<file path="config.mk">
export PLATFORM = ihp-sg13g2
export DESIGN_NAME = spi_adc_responder
export DESIGN_NICKNAME = d
export VERILOG_FILES = /design/src/rtl/spi_adc_pkg.sv /design/src/rtl/spi_sync_edge.sv /design/src/rtl/spi_adc_responder.sv
export SDC_FILE = /design/constraint.sdc
export NUM_CORES = 1
export LEC_CHECK = 0
export BUFFER_PORTS_ARGS = -buffer_cell sg13g2_buf_4
export CORE_MARGIN = 18
export CORE_UTILIZATION = 32
export DETAILED_ROUTE_END_ITERATION = 8
export RECOVER_POWER = 50
export SYNTH_ARGS = -nofsm -noshare
export SYNTH_HDL_FRONTEND = slang
export SYNTH_HIERARCHICAL = 1
export SYNTH_SLANG_ARGS = --single-unit
</file>
<file path="constraint.sdc">
create_clock -name clk -period 1.5 [get_ports clk]
set_clock_uncertainty 0.2 [all_clocks]
set_input_delay 0.075 -clock clk [delete_from_list [all_inputs] [get_ports clk]]
set_output_delay 0.075 -clock clk [all_outputs]
set_load 0.05 [all_outputs]
</file>
<file path="src/rtl/spi_adc_pkg.sv">
// Shared definitions for the SPI ADC responder: FSM states, command length, default width.
package spi_adc_pkg;

  localparam int CMD_BITS       = 3;
  localparam int DEFAULT_DATA_W = 12;

  typedef enum logic [2:0] {
    IDLE,
    WAIT_START,
    CMD,
    NULL_BIT,
    DATA,
    DONE
  } state_t;

endpackage

</file>
<file path="src/rtl/spi_sync_edge.sv">
// Multi-flop synchroniser for one asynchronous input, followed by an edge-detect register.
module spi_sync_edge #(
  parameter int   SYNC_STAGES = 2,
  parameter logic IDLE_VAL    = 1'b0
) (
  input  logic clk,
  input  logic reset,
  input  logic din,
  output logic level,
  output logic rise,
  output logic fall
);

  logic [SYNC_STAGES-1:0] sync_q;
  logic                   prev_q;

  always_ff @(posedge clk) begin
    if (reset) begin
      sync_q <= {SYNC_STAGES{IDLE_VAL}};
      prev_q <= IDLE_VAL;
    end else begin
      sync_q[0] <= din;
      for (int i = 1; i < SYNC_STAGES; i++) sync_q[i] <= sync_q[i-1];
      prev_q <= sync_q[SYNC_STAGES-1];
    end
  end

  assign level = sync_q[SYNC_STAGES-1];
  assign rise  = level & ~prev_q;
  assign fall  = ~level & prev_q;

endmodule

</file>
<file path="src/rtl/spi_adc_responder.sv">
// SPI mode-0 responder emulating a two-channel serial ADC: decodes start/SGL/ODD/MSBF
// and shifts the selected parallel sample out on miso, MSB-first with optional LSB-first tail.
module spi_adc_responder
  import spi_adc_pkg::*;
#(
  parameter int DATA_W      = DEFAULT_DATA_W,
  parameter int SYNC_STAGES = 2
) (
  input  logic              clk,
  input  logic              reset,
  input  logic              sck,
  input  logic              cs_n,
  input  logic              mosi,
  output logic              miso,
  output logic              miso_en,
  input  logic [DATA_W-1:0] sample_ch0,
  input  logic [DATA_W-1:0] sample_ch1,
  output logic              cmd_valid,
  output logic              cmd_sgl,
  output logic              cmd_odd,
  output logic              cmd_msbf,
  output logic              frame_done
);

  localparam int         FLUSH_W   = SYNC_STAGES + 1;
  localparam logic [4:0] W5        = 5'(DATA_W);
  localparam logic [4:0] TERM_MSBF = 5'(DATA_W);
  localparam logic [4:0] TERM_LSBF = 5'(2 * DATA_W - 1);
  localparam logic [1:0] CNT_LAST  = 2'(CMD_BITS - 1);

  // Sent-bit count n selects D[W-1-n] on the MSB-first leg, D[n-W+1] on the LSB-first tail.
  function automatic logic [DATA_W-1:0] bit_mask(input logic [4:0] n);
    return DATA_W'(1) << ((n < W5) ? (W5 - 5'd1 - n) : (n - W5 + 5'd1));
  endfunction

  logic sck_lvl, sck_rise, sck_fall;
  logic cs_lvl, cs_rise, cs_fall;
  logic mosi_lvl, mosi_rise, mosi_fall;

  // Stage p0: synchronise asynchronous pins and detect edges.
  spi_sync_edge #(.SYNC_STAGES(SYNC_STAGES), .IDLE_VAL(1'b0)) u_sck (
    .clk(clk), .reset(reset), .din(sck), .level(sck_lvl), .rise(sck_rise), .fall(sck_fall));
  spi_sync_edge #(.SYNC_STAGES(SYNC_STAGES), .IDLE_VAL(1'b1)) u_cs (
    .clk(clk), .reset(reset), .din(cs_n), .level(cs_lvl), .rise(cs_rise), .fall(cs_fall));
  spi_sync_edge #(.SYNC_STAGES(SYNC_STAGES), .IDLE_VAL(1'b0)) u_mosi (
    .clk(clk), .reset(reset), .din(mosi), .level(mosi_lvl), .rise(mosi_rise), .fall(mosi_fall));

  logic unused_edges;
  assign unused_edges = &{1'b0, sck_lvl, cs_rise, cs_fall, mosi_rise, mosi_fall};

  state_t              state_q, state_nxt;
  logic [1:0]          cmd_cnt_q, cmd_cnt_nxt;
  logic                sgl_q, sgl_nxt, odd_q, odd_nxt;
  logic [DATA_W-1:0]   data_q, data_nxt;
  logic [4:0]          bit_cnt_q, bit_cnt_nxt;
  logic [FLUSH_W-1:0]  flush_q;
  logic                armed_q, armed_nxt;
  logic                miso_nxt, miso_en_nxt, cmd_valid_nxt, frame_done_nxt;
  logic                cmd_sgl_nxt, cmd_odd_nxt, cmd_msbf_nxt;
  logic [4:0]          term;

  // A cs_n low left over from reset looks like a fresh fall; only arm once cs_n is seen high.
  assign armed_nxt = armed_q | (flush_q[FLUSH_W-1] & cs_lvl);
  assign term      = cmd_msbf ? TERM_MSBF : TERM_LSBF;

  // Stage p1: frame state and output registers.
  always_ff @(posedge clk) begin
    if (reset) begin
      state_q    <= IDLE;
      cmd_cnt_q  <= '0;
      sgl_q      <= 1'b0;
      odd_q      <= 1'b0;
      data_q     <= '0;
      bit_cnt_q  <= '0;
      flush_q    <= '0;
      armed_q    <= 1'b0;
      miso       <= 1'b0;
      miso_en    <= 1'b0;
      cmd_valid  <= 1'b0;
      frame_done <= 1'b0;
      cmd_sgl    <= 1'b0;
      cmd_odd    <= 1'b0;
      cmd_msbf   <= 1'b0;
    end else begin
      state_q    <= state_nxt;
      cmd_cnt_q  <= cmd_cnt_nxt;
      sgl_q      <= sgl_nxt;
      odd_q      <= odd_nxt;
      data_q     <= data_nxt;
      bit_cnt_q  <= bit_cnt_nxt;
      flush_q    <= {flush_q[FLUSH_W-2:0], 1'b1};
      armed_q    <= armed_nxt;
      miso       <= miso_nxt;
      miso_en    <= miso_en_nxt;
      cmd_valid  <= cmd_valid_nxt;
      frame_done <= frame_done_nxt;
      cmd_sgl    <= cmd_sgl_nxt;
      cmd_odd    <= cmd_odd_nxt;
      cmd_msbf   <= cmd_msbf_nxt;
    end
  end

  always_comb begin
    state_nxt      = state_q;
    cmd_cnt_nxt    = cmd_cnt_q;
    sgl_nxt        = sgl_q;
    odd_nxt        = odd_q;
    data_nxt       = data_q;
    bit_cnt_nxt    = bit_cnt_q;
    miso_nxt       = miso;
    miso_en_nxt    = miso_en;
    cmd_valid_nxt  = 1'b0;
    frame_done_nxt = 1'b0;
    cmd_sgl_nxt    = cmd_sgl;
    cmd_odd_nxt    = cmd_odd;
    cmd_msbf_nxt   = cmd_msbf;

    if (state_q != IDLE && cs_lvl) begin
      state_nxt   = IDLE;
      miso_nxt    = 1'b0;
      miso_en_nxt = 1'b0;
    end else begin
      case (state_q)
        IDLE: begin
          miso_nxt    = 1'b0;
          miso_en_nxt = 1'b0;
          if (armed_q && !cs_lvl) begin
            state_nxt   = WAIT_START;
            cmd_cnt_nxt = '0;
            bit_cnt_nxt = '0;
          end
        end
        WAIT_START: begin
          if (sck_rise && mosi_lvl) begin
            state_nxt   = CMD;
            cmd_cnt_nxt = '0;
          end
        end
        CMD: begin
          if (sck_rise) begin
            if (cmd_cnt_q == CNT_LAST) begin
              cmd_sgl_nxt   = sgl_q;
              cmd_odd_nxt   = odd_q;
              cmd_msbf_nxt  = mosi_lvl;
              data_nxt      = odd_q ? sample_ch1 : sample_ch0;
              cmd_valid_nxt = 1'b1;
              bit_cnt_nxt   = '0;
              state_nxt     = NULL_BIT;
            end else begin
              if (cmd_cnt_q == 2'd0) sgl_nxt = mosi_lvl;
              else                   odd_nxt = mosi_lvl;
              cmd_cnt_nxt = cmd_cnt_q + 2'd1;
            end
          end
        end
        NULL_BIT: begin
          if (sck_fall) begin
            if (!miso_en) begin
              miso_en_nxt = 1'b1;
              miso_nxt    = 1'b0;
            end else begin
              state_nxt   = DATA;
              miso_nxt    = data_q[DATA_W-1];
              bit_cnt_nxt = 5'd1;
            end
          end
        end
        DATA: begin
          if (sck_fall) begin
            if (bit_cnt_q == term) begin
              state_nxt      = DONE;
              miso_nxt       = 1'b0;
              frame_done_nxt = 1'b1;
            end else begin
              miso_nxt    = |(data_q & bit_mask(bit_cnt_q));
              bit_cnt_nxt = bit_cnt_q + 5'd1;
            end
          end
        end
        DONE: begin
          miso_nxt    = 1'b0;
          miso_en_nxt = 1'b1;
        end
        default: state_nxt = IDLE;
      endcase
    end
  end

endmodule

</file>
==> impl_metrics.json, run 1 <==
{
  "drive_gt1_frac": 0.131,
  "grt_pass1_vias": 2433,
  "cap_violations": 0,
  "cts_buffer_depth": 2,
  "reg2reg_slack_ps": 20,
  "dieWidth_um": 154,
  "drt-initial-drc-count": 132,
  "avgSynthCellArea_um2": 14.8,
  "start_util": 0.324,
  "port-buffer-count": 35,
  "fmax_ghz": 0.677,
  "grt_usage": 0.0532,
  "num_rows": 31,
  "final_core_util": 0.437,
  "worstReg2RegStart": "u_sck/sync_q[1]$_SDFF_PP0_",
  "setup_viol": 0,
  "synthToLayoutAreaGrowth_pct": 34.9,
  "gp_congestion": 0.522,
  "max_slew_margin": 0.894,
  "status": "finished clean",
  "grt_pass1_wl_um": 14700,
  "clock-sinks": 42,
  "final_area_mm2": 0.00605,
  "core_region_area_mm2": 0.0138,
  "antenna_found_initial": 0,
  "holdPathStages": 1,
  "die_h_um": 154,
  "multiInputGateArea_mm2": 0.00218,
  "hpwl_um": 6640,
  "place_area_mm2": 0.00539,
  "cp.arrival_ps": 1400,
  "layout_common_cells": "48 x nor2_1, 46 x buf_1, 43 x a21oi_1",
  "slowest_delay_ps": 210,
  "wl_um": 9020,
  "yosys_warnings": 6,
  "tightest_slew_ps": 266,
  "required_ps": 1420,
  "fin_nets": 474,
  "layout_setup_ws_ps": 21.9,
  "cts_tree": "built",
  "grt_max_degree": 9,
  "ff_latch_area_mm2": 0.00206,
  "min_period_ps": 1480,
  "critical_path_class": "reg -> reg",
  "stdcell_count": 449,
  "rsz0062_at_grt": "true",
  "critPathSlowestCell": "nand4_1",
  "reg2reg_depth": 7,
  "synthCells": 303,
  "insertion_delay_ps": 230,
  "overflow": 0,
  "path_cells": "nor2b_2 > nand3b_1 > a21o_1 > a221oi_1 > nand4_1 > mux2_1 > and2_1",
  "io_pins": 36,
  "cp-end-kind": "register",
  "drtAntennaViolNets": 0,
  "n_tap_cell": 0,
  "htreeDepth": 3,
  "hp-class": "reg -> reg",
  "diodes": 0,
  "r2r-end": "odd_q$_SDFFE_PP0P_",
  "route.detailed.drc": 0,
  "crit_fanout": 3,
  "vias": 2396,
  "cts-buffers-inserted": 9,
  "cts.reportedPaths.clkPinSlew_ps": 50,
  "fin_crit_sh": 0.985,
  "final_common_cell": "nor2_1",
  "hold_end": "u_mosi/sync_q[1]$_SDFF_PP0_",
  "viasPerCell": 5.34,
  "dp_cells": 400,
  "firstDrtPassIters": 4,
  "hold_path_startpoint": "u_mosi/sync_q[0]$_SDFF_PP0_",
  "ir_worst_vdd_mv": 3.11,
  "dieArea_mm2": 0.0238,
  "hold_viol": 0,
  "synth.cell_area_mm2": 0.00449,
  "wire_per_inst_um": 20.1,
  "dp_worst_setup_slack_ps": 14.9,
  "power_per_cell_area_mw_per_mm2": 381,
  "cts_root_buf": "buf_4",
  "setup_tns_ps": 0,
  "p_leak_nw": 516,
  "worst_setup_path_start_kind": "register",
  "fillers": 855,
  "maxSlewViolCount": 0,
  "drv_fanout": 0
}
==> metal layers <==
metal,routed length [um],vias to the layer above,share of wire,track usage
Metal1,-,1310,-,-
Metal2,4900,1039,0.54,0.136
Metal3,3840,47,0.43,0.0832
Metal4,269,0,0.030,0
Metal5,0,-,0,0
==> what timing repair did <==
item,CTS,global route
setup buffers,0,4
pin swaps,1,4
endpoints found under the setup margin,1,19
hold buffers,30,0
gates resized for setup,0,11
endpoints found under the hold margin,29,0
==> area by class of cell <==
| class | instances | area share |
|---|---|---|
| Multi-Input combinational cell | 232 | 0.361 |
| Sequential cell | 42 | 0.341 |
| Clock buffer | 9 | 0.0216 |
| Inverter | 8 | 0.00780 |
| Clock inverter | 6 | 0.00540 |
| Tie cell | 42 | 0.0504 |
| Timing Repair Buffer | 110 | 0.213 |
==> power by group <==
part	internal, mW	switching (mW)
logic	0.143	0.121
registers	1.53	0.0123
clock network	0.232	0.263
total	1.91	0.397
==> registers in the layout, summed over array words and instances, names as in the netlist <==
register,flops
armed_q,1
bit_cnt_q,5
cmd_cnt_q,2
cmd_msbf,1
cmd_odd,1
cmd_sgl,1
cmd_valid,1
data_q,12
flush_q,3
frame_done,1
miso,1
miso_en,1
odd_q,1
sgl_q,1
state_q,3
u_cs/sync_q,2
u_mosi/sync_q,2
u_sck/prev_q,1
u_sck/sync_q,2
==> through the flow <==
stage / hold slack (ps) / power, mW
2_1_floorplan: -74.6 / 1.69
4_1_cts: 60.3 / 2.31
3_3_place_gp: 28.2 / 1.76
5_1_grt: 63.7 / 2.40
3_5_place_dp: 30.0 / 1.76
6_report: 59.7 / 2.31
==> how the worst max path moves through the flow <==
stage,endpoint,depth (start not counted),slack [ps],startpoint
finish,odd_q$_SDFFE_PP0P_,7,20,u_sck/sync_q[1]$_SDFF_PP0_
global route,bit_cnt_q[1]$_SDFFE_PP0P_,8,-50,state_q[1]$_SDFFE_PP0P_
CTS,cmd_cnt_q[1]$_SDFFE_PP0P_,6,8,u_sck/sync_q[1]$_SDFF_PP0_
detailed placement,cmd_cnt_q[1]$_SDFFE_PP0P_,6,10,u_sck/sync_q[1]$_SDFF_PP0_
global placement,odd_q$_SDFFE_PP0P_,7,90,u_sck/sync_q[1]$_SDFF_PP0_
floorplan,odd_q$_SDFFE_PP0P_,7,20,u_sck/sync_q[1]$_SDFF_PP0_
==> critical path: cells and delay by family, from the launching register on <==
family / cells / cell delay, ps
AO/OA/AOI/OAI: 2 / 320
multiplexers: 1 / 170
flip-flops: 1 / 180
AND/OR/NAND/NOR: 4 / 490
Power figures use the tool's default switching activity.
==> inputs of run 2 (changes only) <==
--- a/config.mk
+++ b/config.mk
@@ -9,6 +9,7 @@
 export CORE_MARGIN = 18
 export CORE_UTILIZATION = 32
 export DETAILED_ROUTE_END_ITERATION = 8
+export PLACE_DENSITY = 0.59
 export RECOVER_POWER = 50
 export SYNTH_ARGS = -nofsm -noshare
 export SYNTH_HDL_FRONTEND = slang
==> run 2 against run 1 <==
Combinational power is 3% lower. Die area unchanged. Worst hold slack better by 2.7 ps. Fmax up 0.80%. Largest cell class unchanged. Largest power group unchanged.
==> impl_metrics.json, run 2 (synthesis gave the netlist of run 1 again) <==
{
  "drtAntennaViolNets": 0,
  "highest_layer": "Metal5",
  "setup_viol": 0,
  "clock-sinks": 42,
  "cts.reportedPaths.clkPinSlew_ps": 40,
  "holdPathStages": 1,
  "metal4WireLength_um": 187,
  "firstDrtPassIters": 5,
  "insertion_delay_ps": 240,
  "n_tap_cell": 0,
  "grt_pass1_vias": 2374,
  "dp_cells": 403,
  "cap_violations": 0,
  "multiInputGateArea_mm2": 0.00218,
  "grt_max_degree": 9,
  "core_region_area_mm2": 0.0138,
  "gp_congestion": 0.521,
  "reg2reg_depth": 7,
  "hpwl_um": 6580,
  "io_pins": 36,
  "wl_um": 8780,
  "grt_usage": 0.0520,
  "grt_pass1_wl_um": 14000,
  "htreeDepth": 3,
  "slowest_delay_ps": 200,
  "critical_path_class": "reg -> reg",
  "status": "finished clean",
  "drive_gt1_frac": 0.132,
  "power_per_cell_area_mw_per_mm2": 380,
  "critPathBufInv": 0,
  "cts_root_buf": "buf_4",
  "synthToLayoutAreaGrowth_pct": 35.2,
  "dr_wl_metal3_um": 3850,
  "dieArea_mm2": 0.0238,
  "crit_fanout": 3,
  "required_ps": 1420,
  "layout_common_cells": "49 x nor2_1, 44 x buf_4, 43 x a21oi_1",
  "largest_reg_flops": 12,
  "route.detailed.drc": 0,
  "drt-initial-drc-count": 117,
  "port-buffer-count": 35,
  "ff_latch_area_mm2": 0.00206,
  "top_register": "data_q",
  "wire_per_inst_um": 19.6,
  "path_cells": "nor2b_2 > nand3b_1 > a21o_1 > a221oi_1 > nand4_1 > mux2_1 > and2_1",
  "critPathSlowestCell": "nand4_1",
  "cp.arrival_ps": 1380,
  "critical_path_cell_count": 7,
  "whs_ps": 62.4,
  "cp-end-kind": "register",
  "vias": 2420,
  "antenna_found_initial": 0,
  "drv_fanout": 0,
  "stdcell_count": 448,
  "num_rows": 31,
  "die_h_um": 154,
  "maxSlewViolCount": 0,
  "fillers": 864,
  "setup_tns_ps": 0,
  "hold_viol": 0,
  "tightest_slew_ps": 261,
  "fmax_ghz": 0.682,
  "overflow": 0,
  "dieWidth_um": 154,
  "cts_buffer_depth": 2,
  "drt-metal2-wl_um": 4730,
  "largest_registers": "data_q x12, bit_cnt_q x5",
  "start_util": 0.324,
  "fin_nets": 473,
  "critPathTopFamily": "simple AND/OR/NAND/NOR gates",
  "final_common_cell": "nor2_1",
  "p_leak_nw": 514,
  "final_core_util": 0.438,
  "worst_setup_path_start_kind": "register",
  "min_period_ps": 1470,
  "hp-class": "reg -> reg",
  "viasPerCell": 5.40,
  "rsz0062_at_grt": "true",
  "cts_tree": "built",
  "fin_crit_sh": 0.978,
  "max_slew_margin": 0.896,
  "diodes": 0,
  "ir_worst_vdd_mv": 3.62,
  "cts-buffers-inserted": 9
}
run 2: layout make-up:
class,instances,area share
clock buffer,9,0.0215
clock inverter,6,0.00538
inverter,8,0.00778
multi-input combinational,232,0.359
sequential,42,0.340
tie,42,0.0503
timing repair buffer,109,0.216
run 2: routing by layer:
layer   track usage  up-vias
Metal5            0        -
Metal4            0        3
Metal3       0.0808       62
Metal2        0.133     1050
Metal1            -     1305
run 2: where the power goes:
part           total (mW)  internal (mW)  switching, mW
Clock               0.504          0.233          0.271
Combinational       0.257          0.141          0.116
Sequential           1.54           1.53         0.0120
Total                2.30           1.90          0.399
run 2: through the flow:
stage                     power, mW  instance area [um^2]  setup slack [ps]
after CTS                      2.31                  6030              28.4
after detailed placement       1.77                  5410              59.1
after global routing           2.39                  6070             -75.9
after floorplan                1.69                  4760              22.1
final                          2.30                  6070              33.7
after global placement         1.77                  5410              90.6
run 2: what timing repair did:
item	CTS	global route
endpoints found under the hold margin	25	0
endpoints found under the setup margin	0	20
setup buffers	0	2
resized for setup	0	5
hold buffers	28	0
run 2: path summary, 6_finish.rpt:
path | startpoint | slack, ps | end
setup / recovery | u_sck/sync_q[1]$_SDFF_PP0_ | 30 | odd_q$_SDFFE_PP0P_
hold / removal | flush_q[0]$_DFF_P_ | 60 | flush_q[1]$_SDFF_PP0_
setup reg to reg | u_sck/sync_q[1]$_SDFF_PP0_ | 30 | odd_q$_SDFFE_PP0P_
hold reg to reg | flush_q[0]$_DFF_P_ | 60 | flush_q[1]$_SDFF_PP0_
==> inputs of run 3 (changes only) <==
--- a/config.mk
+++ b/config.mk
@@ -11,6 +11,7 @@
 export DETAILED_ROUTE_END_ITERATION = 8
 export PLACE_DENSITY = 0.59
 export RECOVER_POWER = 50
+export SETUP_SLACK_MARGIN = 0.15
 export SYNTH_ARGS = -nofsm -noshare
 export SYNTH_HDL_FRONTEND = slang
 export SYNTH_HIERARCHICAL = 1
==> constraint.sdc (replaced) <==
create_clock -name clk -period 1.2 [get_ports clk]
set_clock_uncertainty 0.2 [all_clocks]
set_input_delay 0.06 -clock clk [delete_from_list [all_inputs] [get_ports clk]]
set_output_delay 0.06 -clock clk [all_outputs]
set_load 0.05 [all_outputs]
==> run 3 against run 2 <==
The flow now finishes with violations (hold timing, setup timing). Combinational power rose by 62%. Clock-buffer cell count did not move. First-iteration DRC count rose by 9.4%. Register-to-register slack got worse by 260 ps. Wire length rose by 13%. Largest cell class unchanged.
==> impl_metrics.json, run 3 (synthesis gave the netlist of run 1 again) <==
{
  "cts_root_buf": "buf_4",
  "crit_path_end": "odd_q$_SDFFE_PP0P_",
  "port-buffer-count": 35,
  "cp-end-kind": "register",
  "whs_ps": -159,
  "drive_gt1_frac": 0.267,
  "viasPerCell": 5.15,
  "critPathSlowestCell": "dfrbpq_1",
  "critPathBufInv": 0,
  "p_leak_nw": 476,
  "cp.arrival_ps": 1340,
  "fmax_ghz": 0.702,
  "ir_worst_vdd_mv": 7.71,
  "cts.reportedPaths.clkPinSlew_ps": 40,
  "reg2reg_slack_ps": -230,
  "critPathTopFamily": "simple AND/OR/NAND/NOR gates",
  "layout_common_cells": "77 x buf_1, 46 x buf_4, 42 x tiehi",
  "power_per_cell_area_mw_per_mm2": 421,
  "fin_nets": 531,
  "worst_setup_path_start_kind": "register",
  "largest_reg_flops": 12,
  "dp_cells": 439,
  "top_register": "data_q",
  "reg2reg_depth": 7,
  "synthToLayoutAreaGrowth_pct": 57.1,
  "rsz0062_at_grt": "true",
  "final_core_util": 0.509,
  "hp-class": "in -> reg",
  "r2r-end": "odd_q$_SDFFE_PP0P_",
  "stdcell_count": 506,
  "grt_pass1_vias": 2739,
  "tightest_slew_ps": 199,
  "max_slew_margin": 0.921,
  "wl_um": 9920,
  "min_period_ps": 1430,
  "slowest_delay_ps": 190,
  "insertion_delay_ps": 230,
  "failed_checks": "hold timing, setup timing",
  "path_cells": "nor2b_2 > nand3b_1 > a21o_1 > a221oi_1 > nand4_1 > mux2_1 > and2_1",
  "cts_tree": "built",
  "cts-buffers-inserted": 9,
  "layout_setup_ws_ps": -225,
  "diodes": 0,
  "largest_registers": "data_q x12, bit_cnt_q x5",
  "setup_viol": 30,
  "required_ps": 1110,
  "grt_max_degree": 9,
  "dieArea_mm2": 0.0238,
  "cts_hold_buf": 33,
  "clock-sinks": 42,
  "critical_path_cell_count": 7,
  "crit_fanout": 3,
  "overflow": 0,
  "critPathLaunch": "u_sck/sync_q[1]$_SDFF_PP0_",
  "status": "finished with violations",
  "route.detailed.drc": 0,
  "hpwl_um": 7060,
  "hold_viol": 6,
  "n_tap_cell": 0,
  "cts_buffer_depth": 2,
  "vias": 2608,
  "cap_violations": 0,
  "grt_pass1_wl_um": 16500,
  "critical_path_class": "reg -> reg",
  "place_area_mm2": 0.00578,
  "final_common_cell": "buf_1",
  "num_rows": 31,
  "maxSlewViolCount": 0,
  "htreeDepth": 3,
  "gp_congestion": 0.529,
  "drv_fanout": 0,
  "io_pins": 36,
  "grt_usage": 0.0595,
  "start_util": 0.324,
  "worstReg2RegStart": "u_sck/sync_q[1]$_SDFF_PP0_",
  "die_h_um": 154,
  "antenna_found_initial": 0,
  "wire_per_inst_um": 19.6,
  "drtAntennaViolNets": 0,
  "core_region_area_mm2": 0.0138,
  "firstDrtPassIters": 4,
  "dieWidth_um": 154,
  "final_area_mm2": 0.00705,
  "drt-initial-drc-count": 128,
  "fin_crit_sh": 1.19
}
## run 3: how the worst min path moves through the flow
stage          startpoint                          to  slack [ps]  cells past startpoint
6_report            reset          flush_q[0]$_DFF_P_        -160                      2
3_3_place_gp          sck  u_sck/sync_q[0]$_SDFF_PP0_          10                      2
3_5_place_dp          sck  u_sck/sync_q[0]$_SDFF_PP0_          20                      2
5_1_grt             reset          flush_q[0]$_DFF_P_        -170                      2
2_1_floorplan       reset     u_sck/prev_q$_SDFF_PP0_         -90                      1
4_1_cts             reset          flush_q[0]$_DFF_P_        -160                      2
## run 3: area by class of cell
| type | instances | area (um^2) |
|---|---|---|
| fillers | 788 | 6790 |
| multi-input cells | 232 | 2390 |
| flip-flops and latches | 42 | 2080 |
| repair buffers | 167 | 2060 |
| tie cells | 42 | 305 |
| clock buffers | 9 | 131 |
| inverters | 8 | 49.0 |
| clock inverters | 6 | 32.7 |
## run 3: metal layers
layer,wire [um],track usage
Metal2,5480,0.154
Metal3,4160,0.0914
Metal4,280,0
Metal5,0,0
## run 3: timing repair
item / in CTS / in global routing
setup buffers: 10 / 9
endpoints found under the hold margin: 28 / 6
endpoints found under the setup margin: 31 / 31
pin swaps: 33 / 9
gates resized for setup: 62 / 10
## run 3: through the flow
| stage | setup TNS, ps | setup slack, ps | power, mW |
|---|---|---|---|
| after floorplan | -2760 | -242 | 2.12 |
| after global placement | -2970 | -191 | 2.24 |
| after detailed placement | -3790 | -206 | 2.25 |
| after CTS | -3580 | -227 | 2.97 |
| after global routing | -7160 | -320 | 3.09 |
| final | -4110 | -225 | 2.97 |
## run 3: power by group
part / switching, mW / internal, mW
clock network: 0.329 / 0.291
logic: 0.184 / 0.232
registers: 0.0117 / 1.92
total: 0.525 / 2.44
